Note: the PDK is modified. The flow below ran on ASAP7 with modified .lib files, in which the cells' delays, pin capacitances and power were randomly rescaled. The results are therefore not those of the original ASAP7. The other PDK files (.lef, .gds, wire RC) are unchanged.

`src/rtl/framebuffer_arbiter.sv`:
```
// -----------------------------------------------------------------------------
// framebuffer_arbiter
//
// Shares one single-port 320x240x12 frame-buffer RAM between the VGA scan-out
// reader and the camera capture writer. Reads always win the RAM port; camera
// pixels wait in a small FIFO and drain into cycles the reader leaves free.
// A capture FSM sequences whole-frame writes and raises ready_display once a
// complete frame is stored.
//
// Optional build macro:
//   FB_WRITE_STARVE_GUARD_EN - after STARVE_LIMIT consecutive cycles with the
//   FIFO full and a read pending, the writer takes the RAM for one cycle.
//
// Ports:
//   sys_clk          clock
//   reset            asynchronous, active-low reset
//   capture_enable   level, 1 = capture frames
//   cam_frame_start  camera start-of-frame pulse
//   cam_wr_valid     camera pixel valid
//   cam_wr_data      camera pixel (RGB444)
//   cam_wr_ready     FIFO can accept a pixel
//   rd_req, rd_addr  VGA read request / address
//   rd_grant         read issued to the RAM this cycle
//   rd_data          read data (pass-through of ram_rdata)
//   rd_data_valid    rd_data valid (rd_grant delayed one cycle)
//   ram_addr, ram_wdata, ram_we, ram_rdata   RAM port, 1-cycle read latency
//   ready_display    a complete frame is present in RAM
//   short_frame      one-cycle pulse when a frame is restarted early
//
// State table:
//   S_IDLE     | capture disabled, FIFO empty
//   S_WAIT_SOF | armed, waiting for camera start-of-frame
//   S_CAPTURE  | accepting pixels and writing them to wr_addr
//   S_DONE     | full frame stored, holds until capture_enable drops
// -----------------------------------------------------------------------------
module framebuffer_arbiter #(
  parameter int ADDR_W       = 17,
  parameter int DATA_W       = 12,
  parameter int FRAME_PIXELS = 76800,
  parameter int FIFO_DEPTH   = 4,
  parameter int STARVE_LIMIT = 8
) (
  input  logic              sys_clk,
  input  logic              reset,
  input  logic              capture_enable,
  input  logic              cam_frame_start,
  input  logic              cam_wr_valid,
  input  logic [DATA_W-1:0] cam_wr_data,
  output logic              cam_wr_ready,
  input  logic              rd_req,
  input  logic [ADDR_W-1:0] rd_addr,
  output logic              rd_grant,
  output logic [DATA_W-1:0] rd_data,
  output logic              rd_data_valid,
  output logic [ADDR_W-1:0] ram_addr,
  output logic [DATA_W-1:0] ram_wdata,
  output logic              ram_we,
  input  logic [DATA_W-1:0] ram_rdata,
  output logic              ready_display,
  output logic              short_frame
);

  localparam int PTR_W = $clog2(FIFO_DEPTH);

  localparam logic [1:0] S_IDLE     = 2'd0;
  localparam logic [1:0] S_WAIT_SOF = 2'd1;
  localparam logic [1:0] S_CAPTURE  = 2'd2;
  localparam logic [1:0] S_DONE     = 2'd3;

  localparam logic [ADDR_W-1:0] LAST_ADDR = ADDR_W'(FRAME_PIXELS - 1);
  localparam logic [PTR_W:0]    FULL_CNT  = (PTR_W + 1)'(FIFO_DEPTH);

  logic [1:0]        state_q, state_d;
  logic [ADDR_W-1:0] wr_addr_q, wr_addr_d;
  logic              ready_q, ready_d;
  logic              short_q, short_d;
  logic              rdv_q;

  logic [DATA_W-1:0] fifo_mem_q [FIFO_DEPTH];
  logic [PTR_W-1:0]  fifo_rd_ptr_q, fifo_wr_ptr_q;
  logic [PTR_W:0]    fifo_cnt_q;

  logic in_capture, fifo_full, fifo_empty;
  logic push, pop, flush, last_wr, force_wr, grant_int;

  assign in_capture = (state_q == S_CAPTURE);
  assign fifo_full  = (fifo_cnt_q == FULL_CNT);
  assign fifo_empty = (fifo_cnt_q == '0);

`ifdef FB_WRITE_STARVE_GUARD_EN
  localparam int SC_W = $clog2(STARVE_LIMIT + 1);
  localparam logic [SC_W-1:0] STARVE_MAX = SC_W'(STARVE_LIMIT);

  logic [SC_W-1:0] starve_q, starve_d;

  assign force_wr = (starve_q == STARVE_MAX) & fifo_full & rd_req &
                    in_capture & capture_enable;

  always_comb begin
    starve_d = '0;
    if (force_wr) begin
      starve_d = '0;
    end else if (fifo_full && rd_req) begin
      // Saturate so a blocked force (capture disabled) cannot wrap the count.
      starve_d = (starve_q == STARVE_MAX) ? starve_q : starve_q + SC_W'(1);
    end
  end

  always_ff @(posedge sys_clk or negedge reset) begin
    if (!reset) starve_q <= '0;
    else        starve_q <= starve_d;
  end
`else
  // Guard compiled out: reads always win (expression is constant 0).
  assign force_wr = (STARVE_LIMIT < 0);
`endif

  // Grant: reads first, then FIFO drain while capturing.
  assign grant_int = rd_req & ~force_wr;
  assign pop       = ~grant_int & in_capture & ~fifo_empty & capture_enable;
  assign push      = in_capture & cam_wr_valid & ~fifo_full;
  assign last_wr   = pop & (wr_addr_q == LAST_ADDR);

  // Combinational outputs are forced low while reset is held.
  assign rd_grant     = reset & grant_int;
  assign cam_wr_ready = reset & (~in_capture | ~fifo_full);
  assign ram_we       = pop;
  assign ram_addr     = pop ? wr_addr_q : rd_addr;
  assign ram_wdata    = fifo_mem_q[fifo_rd_ptr_q];
  assign rd_data      = ram_rdata;

  assign rd_data_valid = rdv_q;
  assign ready_display = ready_q;
  assign short_frame   = short_q;

  always_comb begin
    state_d   = state_q;
    wr_addr_d = wr_addr_q;
    ready_d   = ready_q;
    short_d   = 1'b0;
    flush     = 1'b0;
    if (!capture_enable) begin
      state_d = S_IDLE;
      flush   = 1'b1;
      ready_d = 1'b0;
    end else begin
      case (state_q)
        S_IDLE: state_d = S_WAIT_SOF;
        S_WAIT_SOF: begin
          if (cam_frame_start) begin
            state_d   = S_CAPTURE;
            wr_addr_d = '0;
            flush     = 1'b1;
          end
        end
        S_CAPTURE: begin
          // The last-pixel write takes priority over a coincident frame start.
          if (last_wr) begin
            state_d = S_DONE;
            ready_d = 1'b1;
          end else if (cam_frame_start) begin
            wr_addr_d = '0;
            flush     = 1'b1;
            short_d   = 1'b1;
          end else if (pop) begin
            wr_addr_d = wr_addr_q + ADDR_W'(1);
          end
        end
        default: state_d = S_DONE;
      endcase
    end
  end

  always_ff @(posedge sys_clk or negedge reset) begin
    if (!reset) begin
      state_q   <= S_IDLE;
      wr_addr_q <= '0;
      ready_q   <= 1'b0;
      short_q   <= 1'b0;
      rdv_q     <= 1'b0;
    end else begin
      state_q   <= state_d;
      wr_addr_q <= wr_addr_d;
      ready_q   <= ready_d;
      short_q   <= short_d;
      rdv_q     <= rd_grant;
    end
  end

  always_ff @(posedge sys_clk or negedge reset) begin
    if (!reset) begin
      fifo_rd_ptr_q <= '0;
      fifo_wr_ptr_q <= '0;
      fifo_cnt_q    <= '0;
    end else if (flush) begin
      fifo_rd_ptr_q <= '0;
      fifo_wr_ptr_q <= '0;
      fifo_cnt_q    <= '0;
    end else begin
      if (push) fifo_wr_ptr_q <= fifo_wr_ptr_q + PTR_W'(1);
      if (pop)  fifo_rd_ptr_q <= fifo_rd_ptr_q + PTR_W'(1);
      case ({push, pop})
        2'b10:   fifo_cnt_q <= fifo_cnt_q + (PTR_W + 1)'(1);
        2'b01:   fifo_cnt_q <= fifo_cnt_q - (PTR_W + 1)'(1);
        default: fifo_cnt_q <= fifo_cnt_q;
      endcase
    end
  end

  // Pixel storage needs no reset; occupancy is tracked by the pointers.
  always_ff @(posedge sys_clk) begin
    if (push) fifo_mem_q[fifo_wr_ptr_q] <= cam_wr_data;
  end

endmodule

```
`config.mk`:
```
export PLATFORM = asap7
export DESIGN_NAME = framebuffer_arbiter
export DESIGN_NICKNAME = d
export VERILOG_FILES = /design/src/rtl/framebuffer_arbiter.sv
export SDC_FILE = /design/constraint.sdc
export NUM_CORES = 1
export LEC_CHECK = 0
export ABC_AREA = 0
export BUFFER_PORTS_ARGS = -buffer_cell BUFx3_ASAP7_75t_R
export CORE_MARGIN = 1.2
export CORE_UTILIZATION = 51
export CORNER = WC
export CTS_CLUSTER_DIAMETER = 40
export DETAILED_ROUTE_END_ITERATION = 8
export PLACE_DENSITY = 0.82
export SLEW_MARGIN = 20
export SYNTH_ARGS = -nofsm -noshare
export SYNTH_HDL_FRONTEND = slang
export SYNTH_SLANG_ARGS = --single-unit
export WC_NLDM_LIB_FILES = /design/modified/asap7sc7p5t_AO_RVT_SS_nldm_211120.lib /design/modified/asap7sc7p5t_INVBUF_RVT_SS_nldm_220122.lib /design/modified/asap7sc7p5t_OA_RVT_SS_nldm_211120.lib /design/modified/asap7sc7p5t_SIMPLE_RVT_SS_nldm_211120.lib /design/modified/asap7sc7p5t_SEQ_RVT_SS_nldm_220123.lib
```
`constraint.sdc`:
```
# times in ps, capacitances in fF
create_clock -name sys_clk -period 535 [get_ports sys_clk]
set_clock_uncertainty 5 [all_clocks]
set_input_delay 26.75 -clock sys_clk [delete_from_list [all_inputs] [get_ports sys_clk]]
set_output_delay 26.75 -clock sys_clk [all_outputs]
set_load 5 [all_outputs]
```
`asap7_excerpts/config.mk`:
```
# Excerpt of asap7/config.mk
# The design's config.mk overrides what is set with ?=.
export DONT_USE_CELLS          = *x1p*_ASAP7* *xp*_ASAP7*
export DONT_USE_CELLS          += SDF* ICG*
export PLACE_DENSITY ?= 0.60
export MIN_ROUTING_LAYER       ?= M2
export MIN_CLK_ROUTING_LAYER   ?= M4
export MAX_ROUTING_LAYER       ?= M7
```
`asap7_excerpts/tech.lef`:
```
# Excerpt of asap7/lef/asap7_tech_1x_201209.lef
LAYER M2
  TYPE ROUTING ;
  DIRECTION HORIZONTAL ;
  WIDTH 0.018 ;
  PITCH 0.045 0.036 ;
END M2
LAYER M3
  TYPE ROUTING ;
  DIRECTION VERTICAL ;
  PITCH 0.036 ;
  WIDTH 0.018 ;
END M3
LAYER M4
  TYPE ROUTING ;
  DIRECTION HORIZONTAL ;
  PITCH 0.048 ;
  WIDTH 0.024 ;
END M4
LAYER M5
  TYPE ROUTING ;
  DIRECTION VERTICAL ;
  PITCH 0.048 ;
  WIDTH 0.024 ;
END M5
LAYER M6
  TYPE ROUTING ;
  DIRECTION HORIZONTAL ;
  PITCH 0.064 ;
  WIDTH 0.032 ;
END M6
LAYER M7
  TYPE ROUTING ;
  DIRECTION VERTICAL ;
  PITCH 0.064 ;
  WIDTH 0.032 ;
  TYPE ROUTING ;
  DIRECTION VERTICAL ;
END M7
# Excerpt of asap7/lef/asap7sc7p5t_28_R_1x_220121a.lef
SITE asap7sc7p5t
  CLASS CORE ;
  SIZE 0.054 BY 0.270 ;
END asap7sc7p5t
```
`asap7_excerpts/setRC.tcl`:
```
# Excerpt of asap7/setRC.tcl
# Resistance in kohm and capacitance in fF, per um of wire. Final timing uses extracted values instead.
set_layer_rc -layer M2 -resistance 4.62311E-02 -capacitance 1.84542E-01
set_layer_rc -layer M3 -resistance 3.63251E-02 -capacitance 1.53955E-01
set_layer_rc -layer M4 -resistance 2.03083E-02 -capacitance 1.89434E-01
set_layer_rc -layer M5 -resistance 1.93005E-02 -capacitance 1.71593E-01
set_layer_rc -layer M6 -resistance 1.18619E-02 -capacitance 1.76146E-01
set_layer_rc -layer M7 -resistance 1.25311E-02 -capacitance 1.47030E-01
set_wire_rc -signal -resistance 3.23151E-02 -capacitance 1.73323E-01
set_wire_rc -clock -resistance 5.13971E-02 -capacitance 1.44549E-01
```
`asap7_excerpts/modified/cells.lib`:
```
/* modified .lib (not the original values) */
/* An excerpt, not the whole library; the values are the modified ones that the flow read. Cells:
   for some kinds of gate, the type with the most instances after synthesis of the first run. It
   also covers part of the worst setup path after layout of the first run. Some of that path's arcs
   have their delay table, with only the index points near the path's slews and loads. Of an arc's
   conditions, only those that set its delay on the path are kept. The other tables are samples, cut
   to their first index points. Units and nominal conditions, the same in each file, are given once.
   Everything else is left out. */
/* /design/modified/asap7sc7p5t_AO_RVT_SS_nldm_211120.lib (modified) */
library (asap7sc7p5t_AO_RVT_SS_nldm_211120) {
  delay_model : table_lookup;
  capacitive_load_unit (1,ff);
  leakage_power_unit : "1pW";
  time_unit : "1ps";
  voltage_unit : "1V";
  nom_voltage : 0.63;
  lu_table_template (delay_template_7x7_x1) {
    variable_1 : input_net_transition;
    variable_2 : total_output_net_capacitance;
  }
  power_lut_template (power_template_7x7_x1) {
    variable_1 : input_transition_time;
    variable_2 : total_output_net_capacitance;
  }
  cell (AO21x1_ASAP7_75t_R) {
    area : 0.08748;
    leakage_power () {
      value : 2345.49;
    }
    pin (Y) {
      direction : output;
      function : "(A1 * A2) + (B)";
      max_capacitance : 46.08;
      timing () {
        related_pin : "B";
        timing_sense : positive_unate;
        timing_type : combinational;
        when : "(!A1 * A2)";
        cell_rise (delay_template_7x7_x1) {
          index_1 ("20, 40");
          index_2 ("0.72, 1.44, 2.88");
          values ( \
            "21.2531, 25.4378, 33.4807", \
            "26.0753, 30.3194, 38.3715" \
          );
        }
      }
      internal_power () {
        related_pin : "B";
        when : "(!A1 * !A2)";
        rise_power (power_template_7x7_x1) {
          index_1 ("5, 10, 20");
          index_2 ("0.72, 1.44");
          values ( \
            "0.0924755, 0.0955091", \
            "0.0897968, 0.0929478", \
            "0.0848717, 0.0876597" \
          );
        }
      }
    }
    pin (A1) {
      direction : input;
      capacitance : 0.478491;
    }
    pin (A2) {
      direction : input;
      capacitance : 0.491274;
    }
    pin (B) {
      direction : input;
      capacitance : 0.492101;
    }
  }
}
/* /design/modified/asap7sc7p5t_INVBUF_RVT_SS_nldm_220122.lib (modified) */
library (asap7sc7p5t_INVBUF_RVT_SS_nldm_211120) {
  lu_table_template (delay_template_7x7_x1) {
    variable_1 : input_net_transition;
    variable_2 : total_output_net_capacitance;
  }
  cell (BUFx2_ASAP7_75t_R) {
    area : 0.0729;
    leakage_power () {
      value : 3734.08;
    }
    pin (Y) {
      direction : output;
      function : "A";
      max_capacitance : 92.16;
    }
    pin (A) {
      direction : input;
      capacitance : 0.58754;
    }
  }
  cell (BUFx6f_ASAP7_75t_R) {
    area : 0.1458;
    pin (Y) {
      direction : output;
      function : "A";
      max_capacitance : 184.32;
      timing () {
        related_pin : "A";
        timing_sense : positive_unate;
        timing_type : combinational;
        cell_fall (delay_template_7x7_x1) {
          index_1 ("40, 80");
          index_2 ("2.88, 5.76");
          values ( \
            "38.5439, 42.2239", \
            "49.4864, 53.443" \
          );
        }
      }
    }
    pin (A) {
      direction : input;
      capacitance : 1.29832;
    }
  }
  cell (INVx1_ASAP7_75t_R) {
    area : 0.04374;
    leakage_power () {
      value : 1018.31;
    }
    pin (Y) {
      direction : output;
      function : "!A";
      max_capacitance : 46.08;
      timing () {
        related_pin : "A";
        timing_sense : negative_unate;
        timing_type : combinational;
        cell_rise (delay_template_7x7_x1) {
          index_1 ("5, 10, 20");
          index_2 ("0.72, 1.44, 2.88");
          values ( \
            "9.83667, 14.4771, 23.6399", \
            "11.5884, 16.2608, 25.4342", \
            "15.0579, 19.8285, 29.0224" \
          );
        }
      }
    }
    pin (A) {
      direction : input;
      capacitance : 0.706095;
    }
  }
}
/* /design/modified/asap7sc7p5t_OA_RVT_SS_nldm_211120.lib (modified) */
library (asap7sc7p5t_OA_RVT_SS_nldm_211120) {
  lu_table_template (delay_template_7x7_x1) {
    variable_1 : input_net_transition;
    variable_2 : total_output_net_capacitance;
  }
  power_lut_template (power_template_7x7_x1) {
    variable_1 : input_transition_time;
    variable_2 : total_output_net_capacitance;
  }
  cell (OA21x2_ASAP7_75t_R) {
    area : 0.10206;
    leakage_power () {
      value : 3693.61;
    }
    pin (Y) {
      direction : output;
      function : "(A1 * B) + (A2 * B)";
      max_capacitance : 92.16;
      timing () {
        related_pin : "A1";
        timing_sense : positive_unate;
        timing_type : combinational;
        cell_rise (delay_template_7x7_x1) {
          index_1 ("5, 10, 20");
          index_2 ("1.44, 2.88, 5.76");
          values ( \
            "28.6874, 34.1995, 43.8203", \
            "30.142, 35.6617, 45.2855", \
            "33.4217, 38.915, 48.5462" \
          );
        }
      }
      internal_power () {
        related_pin : "B";
        when : "(!A1 * A2)";
        rise_power (power_template_7x7_x1) {
          index_1 ("5, 10");
          index_2 ("1.44, 2.88");
          values ( \
            "0.104617, 0.109213", \
            "0.103153, 0.107587" \
          );
        }
      }
    }
    pin (A1) {
      direction : input;
      capacitance : 0.425794;
    }
    pin (A2) {
      direction : input;
      capacitance : 0.450627;
    }
    pin (B) {
      direction : input;
      capacitance : 0.441235;
    }
  }
}
/* /design/modified/asap7sc7p5t_SIMPLE_RVT_SS_nldm_211120.lib (modified) */
library (asap7sc7p5t_SIMPLE_RVT_SS_nldm_211120) {
  lu_table_template (delay_template_7x7_x1) {
    variable_1 : input_net_transition;
    variable_2 : total_output_net_capacitance;
  }
  cell (AND2x2_ASAP7_75t_R) {
    area : 0.08748;
    leakage_power () {
      value : 5533.23;
    }
    pin (Y) {
      direction : output;
      function : "(A * B)";
      max_capacitance : 92.16;
    }
    pin (A) {
      direction : input;
      capacitance : 0.563845;
    }
    pin (B) {
      direction : input;
      capacitance : 0.617889;
    }
  }
  cell (AND3x1_ASAP7_75t_R) {
    area : 0.08748;
    pin (Y) {
      direction : output;
      function : "(A * B * C)";
      max_capacitance : 46.08;
      timing () {
        related_pin : "C";
        timing_sense : positive_unate;
        timing_type : combinational;
        cell_fall (delay_template_7x7_x1) {
          index_1 ("20, 40, 80");
          index_2 ("0.72, 1.44, 2.88");
          values ( \
            "38.0298, 43.6374, 53.8305", \
            "47.0392, 52.6895, 62.9051", \
            "59.3751, 65.3982, 75.9032" \
          );
        }
      }
    }
    pin (A) {
      direction : input;
      capacitance : 0.691322;
    }
    pin (B) {
      direction : input;
      capacitance : 0.644028;
    }
    pin (C) {
      direction : input;
      capacitance : 0.643032;
    }
  }
  cell (NAND2x1_ASAP7_75t_R) {
    area : 0.08748;
    leakage_power () {
      value : 1672.64;
    }
    pin (Y) {
      direction : output;
      function : "(!A) + (!B)";
      max_capacitance : 46.08;
      timing () {
        related_pin : "A";
        timing_sense : negative_unate;
        timing_type : combinational;
        cell_rise (delay_template_7x7_x1) {
          index_1 ("5, 10, 20");
          index_2 ("0.72, 1.44");
          values ( \
            "16.9077, 22.269", \
            "18.7649, 24.1722", \
            "22.7609, 28.1353" \
          );
        }
      }
    }
    pin (A) {
      direction : input;
      capacitance : 0.943397;
    }
    pin (B) {
      direction : input;
      capacitance : 0.942933;
    }
  }
  cell (NOR2x1_ASAP7_75t_R) {
    area : 0.08748;
    leakage_power () {
      value : 2272.25;
    }
    pin (Y) {
      direction : output;
      function : "(!A * !B)";
      max_capacitance : 46.08;
    }
    pin (A) {
      direction : input;
      capacitance : 0.817978;
    }
    pin (B) {
      direction : input;
      capacitance : 0.831419;
    }
  }
  cell (NOR2x2_ASAP7_75t_R) {
    area : 0.1458;
    pin (Y) {
      direction : output;
      function : "(!A * !B)";
      max_capacitance : 92.16;
      timing () {
        related_pin : "B";
        timing_sense : negative_unate;
        timing_type : combinational;
        cell_rise (delay_template_7x7_x1) {
          index_1 ("20, 40");
          index_2 ("1.44, 2.88");
          values ( \
            "24.35, 31.3612", \
            "30.2843, 39.5321" \
          );
        }
      }
    }
    pin (A) {
      direction : input;
      capacitance : 1.57481;
    }
    pin (B) {
      direction : input;
      capacitance : 1.67668;
    }
  }
  cell (OR3x1_ASAP7_75t_R) {
    area : 0.08748;
    leakage_power () {
      value : 2175.15;
    }
    pin (Y) {
      direction : output;
      function : "(A) + (B) + (C)";
      max_capacitance : 46.08;
    }
    pin (A) {
      direction : input;
      capacitance : 0.680982;
    }
    pin (B) {
      direction : input;
      capacitance : 0.63352;
    }
    pin (C) {
      direction : input;
      capacitance : 0.634166;
    }
  }
  cell (OR5x2_ASAP7_75t_R) {
    area : 0.13122;
    pin (Y) {
      direction : output;
      function : "(A) + (B) + (C) + (D) + (E)";
      max_capacitance : 92.16;
      timing () {
        related_pin : "D";
        timing_sense : positive_unate;
        timing_type : combinational;
        cell_fall (delay_template_7x7_x1) {
          index_1 ("10, 20, 40");
          index_2 ("2.88, 5.76");
          values ( \
            "82.4877, 93.4258", \
            "84.2285, 95.2006", \
            "87.1018, 98.0594" \
          );
        }
      }
    }
    pin (A) {
      direction : input;
      capacitance : 0.598149;
    }
    pin (B) {
      direction : input;
      capacitance : 0.535771;
    }
    pin (C) {
      direction : input;
      capacitance : 0.533722;
    }
    pin (D) {
      direction : input;
      capacitance : 0.536629;
    }
    pin (E) {
      direction : input;
      capacitance : 0.583446;
    }
  }
  cell (TIEHIx1_ASAP7_75t_R) {
    area : 0.04374;
    leakage_power () {
      value : 2.5956;
    }
    pin (H) {
      direction : output;
      function : "1";
    }
  }
  cell (XNOR2x2_ASAP7_75t_R) {
    area : 0.16038;
    leakage_power () {
      value : 5313.54;
    }
    pin (Y) {
      direction : output;
      function : "(A * B) + (!A * !B)";
      max_capacitance : 92.16;
      timing () {
        related_pin : "A";
        timing_sense : positive_unate;
        timing_type : combinational;
        when : "B";
        cell_rise (delay_template_7x7_x1) {
          index_1 ("5, 10");
          index_2 ("1.44, 2.88, 5.76");
          values ( \
            "32.8704, 38.9367, 49.4181", \
            "34.2346, 40.303, 50.7854" \
          );
        }
      }
    }
    pin (A) {
      direction : input;
      capacitance : 0.80295;
    }
    pin (B) {
      direction : input;
      capacitance : 0.764324;
    }
  }
}
/* /design/modified/asap7sc7p5t_SEQ_RVT_SS_nldm_220123.lib (modified) */
library (asap7sc7p5t_SEQ_RVT_SS_nldm_220123) {
  lu_table_template (delay_template_7x7) {
    variable_1 : input_net_transition;
    variable_2 : total_output_net_capacitance;
  }
  power_lut_template (passive_power_template_7x1) {
    variable_1 : input_transition_time;
  }
  cell (DFFASRHQNx1_ASAP7_75t_R) {
    area : 0.37908;
    pin (QN) {
      direction : output;
      function : "IQN";
      max_capacitance : 46.08;
      timing () {
        related_pin : "CLK";
        timing_sense : non_unate;
        timing_type : rising_edge;
        cell_fall (delay_template_7x7) {
          index_1 ("40, 80");
          index_2 ("0.72, 1.44, 2.88");
          values ( \
            "89.0729, 98.0486, 111.693", \
            "99.648, 108.659, 122.304" \
          );
        }
      }
    }
    pin (CLK) {
      direction : input;
      capacitance : 0.503419;
    }
    pin (D) {
      direction : input;
      capacitance : 0.612261;
    }
    pin (RESETN) {
      direction : input;
      capacitance : 0.816669;
    }
    pin (SETN) {
      direction : input;
      capacitance : 1.19064;
    }
    ff (IQN,IQNN) {
      clear : "!SETN";
      clocked_on : "CLK";
      next_state : "!D";
      preset : "!RESETN";
    }
  }
  cell (DFFHQNx1_ASAP7_75t_R) {
    area : 0.2916;
    leakage_power () {
      value : 4470.5;
    }
    pin (QN) {
      direction : output;
      function : "IQN";
      max_capacitance : 46.08;
    }
    pin (CLK) {
      direction : input;
      capacitance : 0.5181;
      internal_power () {
        when : "(!D * !QN)";
        fall_power (passive_power_template_7x1) {
          index_1 ("5, 10, 20");
          values ( \
            "0.347503, 0.345883, 0.342729" \
          );
        }
      }
    }
    pin (D) {
      direction : input;
      capacitance : 0.608682;
    }
    ff (IQN,IQNN) {
      clocked_on : "CLK";
      next_state : "!D";
    }
  }
}
```
The following results are with the modified .lib, not the original.
* Word-level counts from Yosys, hierarchy flattened
Memories as Yosys holds them, arrays and structs flattened.
Index checks and enable logic that the tools add are counted.
Widths: inputs -> output; s select.
** Cells by class
- $add $sub $neg :: 5
- Equality and inequality tests :: 13
- Mux-type cells :: 27
- Bitwise logic cells :: 13
- Reduce and logical (&&, ||, !) cells :: 9
** Operators by type and width (count)
- $mux 17 :: 5
- $pmux 17 s2 :: 1
- $add 17x1->17 const B :: 1
- $eq 17x17->1 const B :: 1
- $mux 2 :: 7
- $mux 1 :: 10
- $and 1x1->1 :: 8
- $ne 3x2->1 const B :: 2
- $pmux 2 s3 :: 1
- $pmux 3 s2 :: 1
- $reduce_bool 2->1 :: 3
- $reduce_and 5->1 :: 1
- $add 2x1->2 const B :: 2
- $eq 2x1->1 const B :: 2
- $eq 2x2->1 const B :: 2
- $ne 2x1->1 const B :: 2
- $ne 2x2->1 const B :: 2
- $not 1->1 :: 4
- $reduce_and 2->1 :: 2
- $add 3x1->3 const B :: 1
- $eq 3x3->1 const B :: 1
- $logic_not 3->1 :: 1
- $mux 3 :: 1
- $ne 3x3->1 const B :: 1
- other kinds (5) :: 5
** Storage, ports and cells
- Register bits after elaboration :: 29
- RAM bits :: 48
- Input bits :: 47
- Output and inout bits :: 47
- Word-level logic and storage cells :: 76
- Memories :: 1
** Memory list
- fifo_mem_q :: words 4, width 12, rd ports 1, clocked after Yosys merged registers in 0, write ports 1, RTL line 79 : logic [DATA_W-1:0] fifo_mem_q [FIFO_DEPTH];

* Depth between registers and ports, before layout
Gate-level depths: netlist of the first run.
- Depth after elaboration :: 9
- Gate-level depth with buffers :: 9

* Worst setup path before layout of the first run
OpenSTA, ideal clock, no wires.
- Kind :: reg2reg
- From :: register fifo_cnt_q[0]
- To :: register wr_addr_q[1]
- Arrival :: 502.0 ps
- Data required time :: 497.0 ps
- Path slack :: -5.0 ps
- Stages on the path, launching flop included :: 10
- Buffers on the path :: 2
- Clock period less this slack :: 540.0 ps
- Cells stage by stage :: DFFASRHQNx1 AND3x1 OR5x1 BUFx6f INVx5 AND5x2 OA31x2 BUFx6f AO21x1 OA21x2
** Between the ends
- Word-level cells in the longest chain between the ends :: 7
** Ends and longest elaborated chain
- start: declaration :: RTL line 81 : logic [PTR_W:0] fifo_cnt_q;
- start signal: assignment :: RTL line 203 : 2'b10: fifo_cnt_q <= fifo_cnt_q + (PTR_W + 1)'(1);
- start signal: assignment :: RTL line 204 : 2'b01: fifo_cnt_q <= fifo_cnt_q - (PTR_W + 1)'(1);
- start signal: assignment :: RTL line 205 : default: fifo_cnt_q <= fifo_cnt_q;
- $logic_not 3->1 * :: RTL line 88 : assign fifo_empty = (fifo_cnt_q == '0);
- $not 1->1 * :: RTL line 120 : assign pop = ~grant_int & in_capture & ~fifo_empty & capture_enable;
- $and 1x1->1 * (2 in series) :: RTL line 120
- net ram_we :: RTL line 57 : output logic ram_we,
- $and 1x1->1 :: RTL line 122 : assign last_wr = pop & (wr_addr_q == LAST_ADDR);
- $ne 2x2->1 (no line)
- $reduce_and 5->1 (no line) *
- end signal: assignment :: RTL line 183 : wr_addr_q <= wr_addr_d;
- end: declaration :: RTL line 74 : logic [ADDR_W-1:0] wr_addr_q, wr_addr_d;
The timed path passes the listed nets; every way through them passes the cells marked *.
A chain may end at the register's enable or synchronous reset.

* Final worst setup path of the first run
- From :: register fifo_cnt_q[2]
- To :: output ram_addr[8]
** Between the ends
- Word-level cells in the longest chain between the ends :: 5
** Ends and longest elaborated chain
- $logic_not 3->1 :: RTL line 88
- $not 1->1 :: RTL line 120
- $and 1x1->1 (2 in series) :: RTL line 120
- $mux 17 :: RTL line 128 : assign ram_addr = pop ? wr_addr_q : rd_addr;
- end: declaration :: RTL line 55 : output logic [ADDR_W-1:0] ram_addr,
No other way between the ends.

* The excerpt's cells in the synthesized netlist of the first run
** Instances and area
- AO21x1 :: count 71, area of all instances 6.211 um^2
- NAND2x1 :: count 57, area of all instances 4.986 um^2
- OA21x2 :: count 51, area of all instances 5.205 um^2
- DFFHQNx1 :: count 48, area of all instances 13.997 um^2
- INVx1 :: count 45, area of all instances 1.968 um^2
- NOR2x1 :: count 40, area of all instances 3.499 um^2
- BUFx2 :: count 33, area of all instances 2.406 um^2
- DFFASRHQNx1 :: count 29, area of all instances 10.993 um^2
- AND2x2 :: count 20, area of all instances 1.750 um^2
- OR3x1 :: count 10, area of all instances 0.875 um^2
- AND3x1 :: count 7, area of all instances 0.612 um^2
- XNOR2x2 :: count 5, area of all instances 0.802 um^2
- BUFx6f :: count 2, area of all instances 0.292 um^2
- TIEHIx1 :: count 1, area of all instances 0.044 um^2
- types not in the excerpt (21) :: count 63, area of all instances 7.640 um^2
- all cells :: count 482, area of all instances 61.280 um^2

* Slew, load and delay along the final worst setup path of the first run
Loads are pin plus wire capacitance. Wire resistance can move a delay away from a plain table lookup.
** Launch
- Kind :: reg2out
- Launch clock arrival :: 107.7 ps
** Arc by arc
- DFFASRHQNx1 :: pins CLK->QN, edges rise->fall, wire delay to the input 0.0 ps, input transition 50.0 ps, fanout 2, load capacitance 1.65 fF, arc delay 102.6 ps, arrival at the output 210.3 ps
- AND3x1 :: pins C->Y, edges fall->fall, wire delay to the input 0.2 ps, input transition 45.4 ps, fanout 1, load capacitance 0.74 fF, arc delay 48.8 ps, arrival at the output 259.4 ps
- OR5x2 :: pins D->Y, edges fall->fall, wire delay to the input 0.1 ps, input transition 18.5 ps, fanout 4, load capacitance 4.71 fF, arc delay 90.7 ps, arrival at the output 350.1 ps
- BUFx6f :: pins A->Y, edges fall->fall, wire delay to the input 0.6 ps, input transition 46.3 ps, fanout 3, load capacitance 5.09 fF, arc delay 42.9 ps, arrival at the output 393.5 ps
- BUFx12f :: pins A->Y, edges fall->fall, wire delay to the input 0.6 ps, input transition 18.7 ps, fanout 8, load capacitance 11.02 fF, arc delay 33.4 ps, arrival at the output 427.5 ps
- NOR2x2 :: pins B->Y, edges fall->rise, wire delay to the input 2.0 ps, input transition 21.1 ps, fanout 1, load capacitance 0.54 fF, arc delay 20.2 ps, arrival at the output 449.7 ps
- AO21x1 :: pins B->Y, edges rise->rise, wire delay to the input 0.0 ps, input transition 23.3 ps, fanout 1, load capacitance 1.22 fF, arc delay 24.9 ps, arrival at the output 474.7 ps
- BUFx3 :: pins A->Y, edges rise->rise, wire delay to the input 0.3 ps, input transition 20.7 ps, fanout 1, load capacitance 5.17 fF, arc delay 39.1 ps, arrival at the output 514.0 ps
** At the end point
- Arrival :: 514.5 ps
- Data required time :: 503.2 ps
- Path slack :: -11.3 ps

The following results are with the modified .lib, not the original.
==> results of run 1 <==
## how the worst min path moves through the flow
stage,slack (ps),endpoint,cells after the start,from
after floorplan,-5,fifo_cnt_q[0],0,reset
after global placement,49,rd_data[11],0,ram_rdata[11]
after detailed placement,49,rd_data[11],0,ram_rdata[11]
after CTS,0.2,ready_display,4,capture_enable
after global routing,8,fifo_rd_ptr_q[1],4,cam_frame_start
final,14,fifo_wr_ptr_q[1],4,cam_frame_start
## timing repair
action	in CTS	in global routing
gates resized for setup	25	26
gates cloned	2	3
hold buffers	43	5
pin swaps	4	5
setup endpoints to repair	17	80
hold endpoints to repair	90	12
setup buffers	7	5
## area by class of cell
type	instances	area, um^2
tie cells	29	1.27
flip-flops and latches	77	25.0
repair inverters	1	0.117
fillers	534	38.0
repair buffers	163	14.2
inverters	46	2.08
multi-input cells	321	32.5
clock buffers	10	1.36
well taps	80	2.33
clock inverters	6	1.02
## cell usage in the layout, fill, tap and decap left out, drive strengths merged
master,instances
BUF,173
AO21,72
NAND2,58
OA21,51
INV,51
DFFHQN,48
NOR2,40
DFFASRHQN,29
TIEHI,29
AND2,20
OAI21,13
OA211,12
OR3,10
AND3,9
OR4,6
XNOR2,5
OR2,4
AOI21,4
AND4,3
OR5,3
OA31,2
OAI22,2
CKINVDC,2
NAND3,1
AO32,1
NOR3,1
AND5,1
AOI221,1
AO31,1
AOI22,1
## kinds of logic (layout without fill, tap and decap cells)
kind of cell / Yosys count / count (layout) / synth area share
buffers and inverters: 84 / 226 / 0.0821
AO/OA/AOI/OAI: 159 / 160 / 0.263
AND/OR/NAND/NOR: 156 / 156 / 0.233
other: 1 / 29 / 0.000714
XOR/XNOR: 5 / 5 / 0.0131
flip-flops: 77 / 77 / 0.408
## per-layer routing
metal / global-route usage / routed length, um / part of all wire
M6: 0 / 0 / 0
M3: 0.165 / 640 / 0.49
M5: 0.0388 / 66 / 0.050
M4: 0.0242 / 146 / 0.11
M2: 0.192 / 456 / 0.35
M7: 0 / 0 / 0
## per-stage QoR
| stage | util | worst slack [ps] | hold slack (ps) | cell area (um^2) |
|---|---|---|---|---|
| floorplan | - | 0.597 | -5.37 | 62.5 |
| global placement | 0.597 | 26.6 | 48.6 | 70.3 |
| detailed placement | 0.597 | 14.4 | 48.6 | 70.3 |
| CTS | 0.657 | -12.7 | 0.240 | 77.4 |
| global route | 0.678 | -28.2 | 8.27 | 79.9 |
| finish | 0.678 | -11.3 | 14.0 | 79.9 |
## synth_stat cells (2+ instances only)
cell type                count  share of area
BUFx6f_ASAP7_75t_R           2         0.0048
INVx1_ASAP7_75t_R           45          0.032
OAI22x1_ASAP7_75t_R          2         0.0048
OR3x1_ASAP7_75t_R           10          0.014
OR2x2_ASAP7_75t_R            4         0.0057
BUFx2_ASAP7_75t_R           33          0.039
XNOR2x2_ASAP7_75t_R          5          0.013
NAND2x1_ASAP7_75t_R         57          0.081
OR5x1_ASAP7_75t_R            3         0.0057
OR4x1_ASAP7_75t_R            6          0.010
AND4x1_ASAP7_75t_R           3         0.0050
OAI21x1_ASAP7_75t_R         13          0.025
OA211x2_ASAP7_75t_R         12          0.023
OA21x2_ASAP7_75t_R          51          0.085
AND3x2_ASAP7_75t_R           2         0.0033
BUFx3_ASAP7_75t_R            3         0.0043
DFFHQNx1_ASAP7_75t_R        48           0.23
AND3x1_ASAP7_75t_R           7          0.010
DFFASRHQNx1_ASAP7_75t_R     29           0.18
NOR2x1_ASAP7_75t_R          40          0.057
AOI21x1_ASAP7_75t_R          4         0.0076
AND2x2_ASAP7_75t_R          20          0.029
AO21x1_ASAP7_75t_R          71           0.10
## power by group
part           internal (mW)  switching, mW
combinational         0.0523         0.0571
sequential             0.110         0.0148
clock                 0.0338         0.0606
## flip-flops by register name, indices dropped and copies added, names as in the netlist
| name | count |
|---|---|
| fifo_wr_ptr_q | 2 |
| rd_data_valid | 1 |
| state_q | 2 |
| fifo_cnt_q | 3 |
| ready_display | 1 |
| fifo_mem_q | 48 |
| fifo_rd_ptr_q | 2 |
| short_frame | 1 |
| wr_addr_q | 17 |
## critical path: stages, from the launching register on
cell                     delay [ps]
DFFASRHQNx1_ASAP7_75t_R         103
AND3x1_ASAP7_75t_R               49
OR5x2_ASAP7_75t_R                91
BUFx6f_ASAP7_75t_R               43
BUFx12f_ASAP7_75t_R              33
NOR2x2_ASAP7_75t_R               20
AO21x1_ASAP7_75t_R               25
BUFx3_ASAP7_75t_R                39
==> reports/summary.txt, run 1 <==
=================================================================================
Final cell count without fillers ...................................          733
Clock tree from TritonCTS ..........................................         done
Capture point of the worst path ....................................  ram_addr[8]
Count of nets left with antenna violations after detail routing ....            0
Worst setup path class ............................................. flip-flop to output port
Pleak ..............................................................      1790 nW
Overflow left after global routing .................................            0
Final critical path time including I/O delays and setup ............       546 ps
Maximum vdd drop ...................................................      2.84 mV
RSZ-0062 raised after global routing ...............................          yes
Clock latency at the later pin of the worst-skew pair ..............       108 ps
Final worst-path setup slack .......................................     -11.3 ps
Initial DRC count ..................................................           97
Via density per instance ...........................................         6.73
Fmax achieved ......................................................     1830 MHz
Number of hold violations in the final report ......................            0
Count of vias placed by the detailed router ........................         4934
Number of rows created at floorplan ................................           40
DPL Wire Length ....................................................       830 um
Worst hold path class .............................................. input pin to flip-flop
Antenna cell count .................................................            0
Layout overhead on the synthesized area ............................        30.3%
Synth async-reset ratio ............................................        0.377
Initial standard-cell utilization of the core ......................        0.520
Register-to-Register Path Depth ....................................            8
Maximum number of pins on one net before global-route repair .......           45
Final wirelength ...................................................      1310 um
Sequential element share of the synthesized area ...................        0.408
Maximum buffer depth of the clock tree .............................            2
Unique cell type count in the Yosys netlist ........................           35
Total DRC errors in the routed layout ..............................            0
Vias in the first global route .....................................         4386
Fraction of final layout cells with drive strength greater than 1 ..        0.443
Total CTS buffers ..................................................            9
Placed Cells incl. Taps ............................................          651
Max Cap Violations .................................................            0
Boundary Pins ......................................................           94
Number of flip-flops and latches in the synthesized netlist ........           77
GP Congestion ......................................................        0.518
Nature of the critical path endpoint ...............................  output port
Failing checks ..................................................... negative setup slack
Total power per unit cell area ..................................... 4140 mW/mm^2
Transition at the pin with the smallest max-transition slack .......       122 ps
Avg WL per Cell ....................................................      1.79 um
First-pass GRT wire length .........................................      2010 um
Yosys Warn Count ...................................................            1
Number of max-slew violations in the final report ..................            0
NumNets Final ......................................................          695
CP Data Required Time ..............................................       503 ps
Die height .........................................................      13.4 um
Clk slew on worst S/H paths ........................................        50 ps
Arrival @ worst endpoint ...........................................       515 ps
Relative slew margins ..............................................        0.619
Top FF cell, synth ................................................. DFFHQNx1_ASAP7_75t_R
Number of standard cells after synthesis ...........................          482
Total number of H-tree levels ......................................            3
Count of port buffers added during placement .......................           69
Number of optimization iterations in the first detailed-route pass .            3
Launch point of the worst path ..................................... fifo_cnt_q[2]
Final TNS setup ....................................................      -223 ps
Clock tree root buffer cell ........................................ BUFx4_ASAP7_75t_R
Total of endpoints with negative setup slack in the final report ...           26
Total routing resource utilization after global routing ............       0.0855
Worst reg2reg setup slack ..........................................       -10 ps
Share of the clock period used by the worst path ...................         1.02
Post-Synthesis Mean Instance Area ..................................   0.127 um^2
Result of the run .................................................. complete, but fails checks
DIE WIDTH ..........................................................      13.4 um
Floorplan Core Area ................................................     118 um^2
Total number of clock tree sinks ...................................           77
Endpoint of the worst-slack reg-to-reg timing path ................. wr_addr_q[4]
Netlist Area Pre-Place .............................................    61.3 um^2
Die area ...........................................................     179 um^2
Source of the worst register-to-register timing path ............... fifo_cnt_q[2]
Critical path launch point type ....................................    flip-flop
Largest fanout on the critical path ................................            8
Sum of internal, switching and leakage power .......................       331 uW
=================================================================================
(Power assumes the default switching activity.)
==> run 2: changes to the inputs <==
--- a/config.mk
+++ b/config.mk
@@ -7,11 +7,14 @@
 export LEC_CHECK = 0
 export ABC_AREA = 0
 export BUFFER_PORTS_ARGS = -buffer_cell BUFx3_ASAP7_75t_R
+export CELL_PAD_IN_SITES_DETAIL_PLACEMENT = 1
+export CELL_PAD_IN_SITES_GLOBAL_PLACEMENT = 1
 export CORE_MARGIN = 1.2
-export CORE_UTILIZATION = 51
+export CORE_UTILIZATION = 40
 export CORNER = WC
 export CTS_CLUSTER_DIAMETER = 40
 export DETAILED_ROUTE_END_ITERATION = 8
+export GPL_ROUTABILITY_DRIVEN = 0
 export PLACE_DENSITY = 0.82
 export SLEW_MARGIN = 20
 export SYNTH_ARGS = -nofsm -noshare
The following results are with the modified .lib, not the original.
==> reports/summary.txt, run 2 (synthesized netlist as in run 1, its figures left out) <==
==================================================================================
Result of the run ................................................... complete, but fails checks
Failing checks ...................................................... negative setup slack
Number of buffer and inverter stages on the critical path ...........            2   -1
Largest incremental delay on the critical path ......................       103 ps   about the same
RSZ-0062 raised after global routing ................................          yes
Layout overhead on the synthesized area .............................        24.1%
Arrival @ worst endpoint ............................................       508 ps   -7 ps
Maximum buffer depth of the clock tree ..............................            2   unchanged
Top cell family by delay on the critical path ....................... simple AND/OR/NAND/NOR gates
Placed Cells incl. Taps .............................................          659   +1.2%
Clock tree from TritonCTS ...........................................         done
CP Data Required Time ...............................................       503 ps   about the same
Antenna cell count ..................................................            0   unchanged
Most flop-heavy register ............................................   fifo_mem_q
First-pass GRT wire length ..........................................      2220 um   +10%
DPL Wire Length .....................................................       956 um   +15%
Nature of the critical path endpoint ................................  output port
Core occupancy in the finished layout ...............................        0.508   -0.169
Total number of clock tree sinks ....................................           77   unchanged
Number of max-slew violations in the final report ...................            0   unchanged
Transition at the pin with the smallest max-transition slack ........       175 ps   +53.2 ps
M2 track demand over resource in global routing .....................        0.176   -0.0159
Worst hold path class ............................................... input pin to flip-flop
Count of port buffers added during placement ........................           69   unchanged
Number of rows created at floorplan .................................           45   +13%
Count of vias placed by the detailed router .........................         4738   -4.0%
Floorplan Core Area .................................................     150 um^2   +27%
Worst-case hold slack ...............................................      5.49 ps   -8.56 ps
Vias in the first global route ......................................         4625   +5.4%
Largest fanout on the critical path .................................           27   +19
Final critical path time including I/O delays and setup .............       540 ps   -6.76 ps
Final worst-path setup slack ........................................     -4.50 ps   +6.76 ps
Overflow left after global routing ..................................            0   unchanged
Max Cap Violations ..................................................            0   unchanged
Sum of internal, switching and leakage power ........................       311 uW   -6.1%
Number of filler instances in the final layout ......................         1036   +94%
Critical path launch point type .....................................    flip-flop
Total of endpoints with negative setup slack in the final report ....            1   -96%
Avg WL per Cell .....................................................      1.91 um   +6.9%
Global routing M3 resource utilization ..............................        0.161   -0.00375
Fmax achieved .......................................................     1850 MHz   +1.3%
Cell chain of the critical path ..................................... AND3x1 -> OR5x2 -> BUFx12f -> NOR2x1 -> AO21x1 -> BUFx3
Cell at the slowest stage of the critical path ...................... DFFASRHQNx1_ASAP7_75t_R
NumNets Final .......................................................          674   -3.0%
Flip-flop count of the largest register, all copies and words added .           48   unchanged
Worst setup path class .............................................. flip-flop to output port
Global Route M4 Usage ...............................................       0.0182   -0.00600
Die area ............................................................     218 um^2   +22%
Via density per instance ............................................         6.57   -2.4%
Number of hold violations in the final report .......................            0   unchanged
Area taken by multi-input logic gates ...............................    31.7 um^2   -2.6%
Relative slew margins ...............................................        0.453   -0.166
Fraction of final layout cells with drive strength greater than 1 ...        0.415   -0.0274
Maximum number of pins on one net before global-route repair ........           32   -29%
Total number of H-tree levels .......................................            3   unchanged
Most frequent cells in the layout ................................... 71 x AO21x1_ASAP7_75t_R, 71 x BUFx3_ASAP7_75t_R, 66 x BUFx2_ASAP7_75t_R, 56 x NAND2x1_ASAP7_75t_R, 51 x OA21x2_ASAP7_75t_R
Total power per unit cell area ...................................... 4080 mW/mm^2   -1.4%
Clk slew on worst S/H paths .........................................        45 ps   -5 ps
Share of the clock period used by the worst path ....................         1.01   -0.0126
Storage element area ................................................    25.0 um^2   unchanged
Pleak ...............................................................      1590 nW   -11%
Initial standard-cell utilization of the core .......................        0.410   -0.111
Final cell count without fillers ....................................          721   -1.6%
Count of nets left with antenna violations after detail routing .....            0   unchanged
Total CTS buffers ...................................................            9   unchanged
Initial DRC count ...................................................           83   -14%
Busiest grt layer ...................................................           M2
Final wirelength ....................................................      1380 um   +5.2%
Maximum vdd drop ....................................................      1.65 mV   -42%
Biggest regs ........................................................ fifo_mem_q (48), wr_addr_q (17), fifo_cnt_q (3)
DIE WIDTH ...........................................................      14.8 um   +11%
Boundary Pins .......................................................           94   unchanged
Total routing resource utilization after global routing .............       0.0790   -0.00650
Die height ..........................................................      14.8 um   +11%
Total DRC errors in the routed layout ...............................            0   unchanged
Number of optimization iterations in the first detailed-route pass ..            3   unchanged
Clock latency at the later pin of the worst-skew pair ...............       106 ps   -3 ps
Final TNS setup .....................................................     -4.50 ps   +218 ps
Clock tree root buffer cell ......................................... BUFx4_ASAP7_75t_R
==================================================================================
## run 2: cell types whose count changed in the layout (fill, tap and decap cells not counted), sizes merged
cell | before | now
BUF | 173 | 152
INV | 51 | 52
CKINVDC | 2 | 0
## run 2: worst paths after layout
path	start	endpoint	slack, ps	cells past startpoint
max	fifo_cnt_q[0]	ram_addr[4]	-5	6
min	cam_wr_data[9]	fifo_mem_q[0][9]	5	4
max reg2reg	fifo_cnt_q[0]	wr_addr_q[2]	15	7
min reg2reg	fifo_mem_q[3][3]	fifo_mem_q[3][3]	93	2
max in group asynchronous	reset	wr_addr_q[2]	454	4
min in group asynchronous	reset	short_frame	14	4
## run 2: routing by layer
metal  routed length [um]  vias up
M2                    544     2591
M4                     98       74
M7                      0        -
M3                    672      211
M6                      0        0
M1                      -     1858
M5                     62        4
## run 2: repair_timing
| action | CTS | global route |
|---|---|---|
| hold endpoints to repair | 90 | 0 |
| hold buffers | 43 | 0 |
| gates resized for setup | 7 | 7 |
| setup buffers | 2 | 2 |
| cloned | 0 | 1 |
| pin swaps | 0 | 1 |
| setup endpoints to repair | 18 | 58 |
## run 2: worst register-to-register path, stage by stage, from the launching register on
cell                     delay, ps
DFFASRHQNx1_ASAP7_75t_R        103
AND3x1_ASAP7_75t_R              45
OR5x2_ASAP7_75t_R              102
OR4x1_ASAP7_75t_R               85
NAND2x2_ASAP7_75t_R             63
BUFx3_ASAP7_75t_R               64
OAI21x1_ASAP7_75t_R             21
OA21x2_ASAP7_75t_R              27
## run 2: power by group
group	total (mW)	switching [mW]	internal, mW
sequential	0.124	0.0134	0.110
clock	0.0765	0.0552	0.0213
combinational	0.110	0.0575	0.0514
total	0.311	0.126	0.183
## run 2: cell type report
type / instances / share of cell area
repair buffers: 143 / 0.158
tie cells: 29 / 0.0167
clock inverters: 6 / 0.00633
multi-input cells: 321 / 0.416
well taps: 90 / 0.0345
flip-flops and latches: 77 / 0.329
inverters: 46 / 0.0274
clock buffers: 9 / 0.0121
## run 2: per-stage QoR
stage,setup WS (ps),instance area [um^2]
6_report,-4.50,76.0
4_1_cts,-3.21,75.3
5_1_grt,-19.6,76.0
2_1_floorplan,0.597,62.5
3_5_place_dp,7.12,70.5
3_3_place_gp,20.3,70.5
==> run 3: changes to the inputs <==
--- a/config.mk
+++ b/config.mk
@@ -7,15 +7,15 @@
 export LEC_CHECK = 0
 export ABC_AREA = 0
 export BUFFER_PORTS_ARGS = -buffer_cell BUFx3_ASAP7_75t_R
-export CELL_PAD_IN_SITES_DETAIL_PLACEMENT = 1
-export CELL_PAD_IN_SITES_GLOBAL_PLACEMENT = 1
+export CELL_PAD_IN_SITES_DETAIL_PLACEMENT = 2
+export CELL_PAD_IN_SITES_GLOBAL_PLACEMENT = 2
 export CORE_MARGIN = 1.2
-export CORE_UTILIZATION = 40
+export CORE_UTILIZATION = 32
 export CORNER = WC
 export CTS_CLUSTER_DIAMETER = 40
 export DETAILED_ROUTE_END_ITERATION = 8
 export GPL_ROUTABILITY_DRIVEN = 0
-export PLACE_DENSITY = 0.82
+export PLACE_DENSITY = 0.8
 export SLEW_MARGIN = 20
 export SYNTH_ARGS = -nofsm -noshare
 export SYNTH_HDL_FRONTEND = slang
The following results are with the modified .lib, not the original.
==> reports/summary.txt, run 3 (synthesized netlist as in run 1, its figures left out) <==
=====================================================================================
Total number of clock tree sinks .......................................           77   unchanged
Relative slew margins ..................................................        0.506   +0.0535
Flip-flop count of the largest register, all copies and words added ....           48   unchanged
NumNets Final ..........................................................          684   +1.5%
Clock tree from TritonCTS ..............................................         done
Biggest regs ........................................................... fifo_mem_q (48), wr_addr_q (17), fifo_cnt_q (3)
Via density per instance ...............................................         6.45   -1.8%
Worst setup path class ................................................. flip-flop to output port
Boundary Pins ..........................................................           94   unchanged
DIE WIDTH ..............................................................      16.2 um   +9.9%
Total number of H-tree levels ..........................................            3   unchanged
Nature of the critical path endpoint ...................................  output port
Proportion of power drawn by flip-flops and latches ....................        0.385   -0.014
Max Cap Violations .....................................................            0   unchanged
Logic depth of the worst setup path including buffers ..................            6   unchanged
Most frequent cells in the layout ...................................... 75 x BUFx2_ASAP7_75t_R, 71 x AO21x1_ASAP7_75t_R, 62 x BUFx3_ASAP7_75t_R, 56 x NAND2x1_ASAP7_75t_R, 51 x OA21x2_ASAP7_75t_R
Maximum buffer depth of the clock tree .................................            2   unchanged
Final cell count without fillers .......................................          742   +2.9%
Register-to-Register Path Depth ........................................            7   unchanged
Worst reg2reg setup slack ..............................................         7 ps   -8 ps
Initial DRC count ......................................................           68   -18%
Library cell appearing most often on the critical path ................. BUFx6f_ASAP7_75t_R
Die area ...............................................................     264 um^2   +21%
Failing checks ......................................................... negative setup slack
Endpoint of the worst-slack reg-to-reg timing path ..................... wr_addr_q[15]
Number of rows created at floorplan ....................................           50   +11%
Relative contribution of the clock network to total power ..............        0.261   +0.015
Overflow left after global routing .....................................            0   unchanged
Post-detailed-placement cell area ......................................    70.9 um^2   +0.58%
DPL Wire Length ........................................................      1040 um   +8.7%
Antenna cell count .....................................................            0   unchanged
Sum of internal, switching and leakage power ...........................       320 uW   +3.0%
Number of optimization iterations in the first detailed-route pass .....            2   -1
Count of vias placed by the detailed router ............................         4789   +1.1%
Share of the clock period used by the worst path .......................         1.00   -0.00674
Total CTS buffers ......................................................            9   unchanged
Largest fanout on the critical path ....................................           15   -44%
Maximum number of pins on one net before global-route repair ...........           34   +6.3%
Switching power of the nets ............................................       131 uW   +4.2%
Final TNS setup ........................................................    -0.894 ps   +3.61 ps
Maximum vdd drop .......................................................     0.982 mV   -41%
Source of the worst register-to-register timing path ................... fifo_cnt_q[1]
Switching share of power ...............................................        0.410   +0.00460
Cell at the slowest stage of the critical path ......................... OR5x2_ASAP7_75t_R
Most frequent standard cell in the layout excluding fill and tap cells . BUFx2_ASAP7_75t_R
Launch point of the worst path ......................................... fifo_cnt_q[1]
Total power per unit cell area ......................................... 4090 mW/mm^2   +0.18%
Clk slew on worst S/H paths ............................................        45 ps   about the same
Clock latency at the later pin of the worst-skew pair ..................       111 ps   +5 ps
Critical path launch point type ........................................    flip-flop
Transition at the pin with the smallest max-transition slack ...........       158 ps   -17.1 ps
Final critical path time including I/O delays and setup ................       536 ps   -3.61 ps
Total DRC errors in the routed layout ..................................            0   unchanged
Cell chain of the critical path ........................................ AND3x1 -> OR5x2 -> BUFx6f -> NOR2x1 -> AO21x1 -> BUFx6f
Worst hold path class .................................................. input pin to flip-flop
Vias in the first global route .........................................         4900   +5.9%
Total non-filler cell area in the finished layout ......................    78.2 um^2   +2.9%
Arrival @ worst endpoint ...............................................       504 ps   -4 ps
Fraction of final layout cells with drive strength greater than 1 ......        0.425   +0.0100
Most flop-heavy register ...............................................   fifo_mem_q
CP Data Required Time ..................................................       503 ps   about the same
Total of endpoints with negative setup slack in the final report .......            1   unchanged
Capture point of the worst path ........................................  ram_addr[7]
Cell internal pwr ......................................................       187 uW   +2.2%
Avg WL per Cell ........................................................      2.04 um   +6.8%
Die height .............................................................      16.2 um   +9.9%
Initial standard-cell utilization of the core ..........................        0.330   -0.0800
Number of buffer and inverter stages on the critical path ..............            2   unchanged
Final wirelength .......................................................      1510 um   +9.9%
RSZ-0062 raised after global routing ...................................          yes
First-pass GRT wire length .............................................      2390 um   +7.9%
Final worst-path setup slack ...........................................    -0.894 ps   +3.61 ps
Clock tree root buffer cell ............................................ BUFx4_ASAP7_75t_R
Top cell family by delay on the critical path .......................... simple AND/OR/NAND/NOR gates
Number of max-slew violations in the final report ......................            0   unchanged
Number of hold violations in the final report ..........................            0   unchanged
Count of nets left with antenna violations after detail routing ........            0   unchanged
Layout overhead on the synthesized area ................................        27.6%
Largest incremental delay on the critical path .........................       105 ps   about the same
Combinational share of power ...........................................        0.353   -0.002
Floorplan Core Area ....................................................     186 um^2   +24%
Fmax achieved ..........................................................     1870 MHz   +0.67%
Count of port buffers added during placement ...........................           69   unchanged
Total routing resource utilization after global routing ................       0.0698   -0.00917
Pleak ..................................................................      1650 nW   +3.9%
Placed Cells incl. Taps ................................................          672   +2.0%
Result of the run ...................................................... complete, but fails checks
Worst-case hold slack ..................................................      4.51 ps   -0.974 ps
=====================================================================================
run 3: changes by cell type in the layout (fill, tap and decap cells not counted), moves of 2 or more:
| cell | change |
|---|---|
| BUFx6f_ASAP7_75t_R | +10 |
| BUFx3_ASAP7_75t_R | -9 |
| CKINVDCx5p33_ASAP7_75t_R | +2 |
| BUFx2_ASAP7_75t_R | +9 |
run 3: area by class of cell:
| cell class | count | area, um^2 |
|---|---|---|
| Fill cell | 1209 | 108 |
| Multi-Input combinational cell | 321 | 31.6 |
| Sequential cell | 77 | 25.0 |
| Timing Repair Buffer | 153 | 13.3 |
| Tap cell | 100 | 2.92 |
| Inverter | 46 | 2.08 |
| Tie cell | 29 | 1.27 |
| Clock buffer | 10 | 1.04 |
| Clock inverter | 6 | 0.962 |
run 3: repair_timing:
item / 4_1_cts / 5_1_grt
setup endpoints to repair: 31 / 39
setup buffers: 0 / 6
pin swaps: 0 / 0
hold buffers: 41 / 5
endpoints found under the hold margin: 89 / 8
cloned: 0 / 1
gates resized for setup: 7 / 15
run 3: how the worst min path moves through the flow:
stage	end	slack [ps]	cells after the start	startpoint
floorplan	fifo_cnt_q[0]	-5	0	reset
global placement	rd_data[1]	49	0	ram_rdata[1]
detailed placement	rd_data[1]	49	0	ram_rdata[1]
CTS	fifo_mem_q[0][2]	0.05	4	cam_wr_data[2]
global route	fifo_mem_q[0][5]	0.9	4	cam_wr_data[5]
finish	fifo_mem_q[0][5]	5	4	cam_wr_data[5]
run 3: worst register-to-register path, stage delays in order, from the launching register on:
cell and delay, ps:
DFFASRHQNx1_ASAP7_75t_R 98, AND3x1_ASAP7_75t_R 48, OR5x2_ASAP7_75t_R 105, INVx6_ASAP7_75t_R 33
AND5x2_ASAP7_75t_R 94, OA31x2_ASAP7_75t_R 63, OA21x2_ASAP7_75t_R 39, AO21x1_ASAP7_75t_R 19
run 3: power groups by stage:
| stage | combinational (mW) | sequential, mW | clock (mW) |
|---|---|---|---|
| 2_1_floorplan | 0.0774 | 0.129 | 0 |
| 3_3_place_gp | 0.105 | 0.126 | 0 |
| 3_5_place_dp | 0.107 | 0.127 | 0 |
| 4_1_cts | 0.111 | 0.123 | 0.0838 |
| 5_1_grt | 0.119 | 0.125 | 0.0888 |
| 6_report | 0.113 | 0.123 | 0.0836 |
run 3: per-stage QoR:
step / utilization / worst slack [ps]
after floorplan: - / 0.597
after global placement: 0.381 / -12.1
after detailed placement: 0.381 / -22.8
after CTS: 0.409 / -7.05
after global routing: 0.421 / -19.3
final: 0.421 / -0.894
run 3: per-layer routing:
metal	part of all wire	track usage	wire length, um	vias to the layer above
M3	0.50	0.146	763	156
M4	0.043	0.0176	65	82
M6	0	0	0	0
M5	0.042	0.0246	64	0
M7	0	0	0	-
M2	0.41	0.150	620	2672
M1	-	-	-	1879
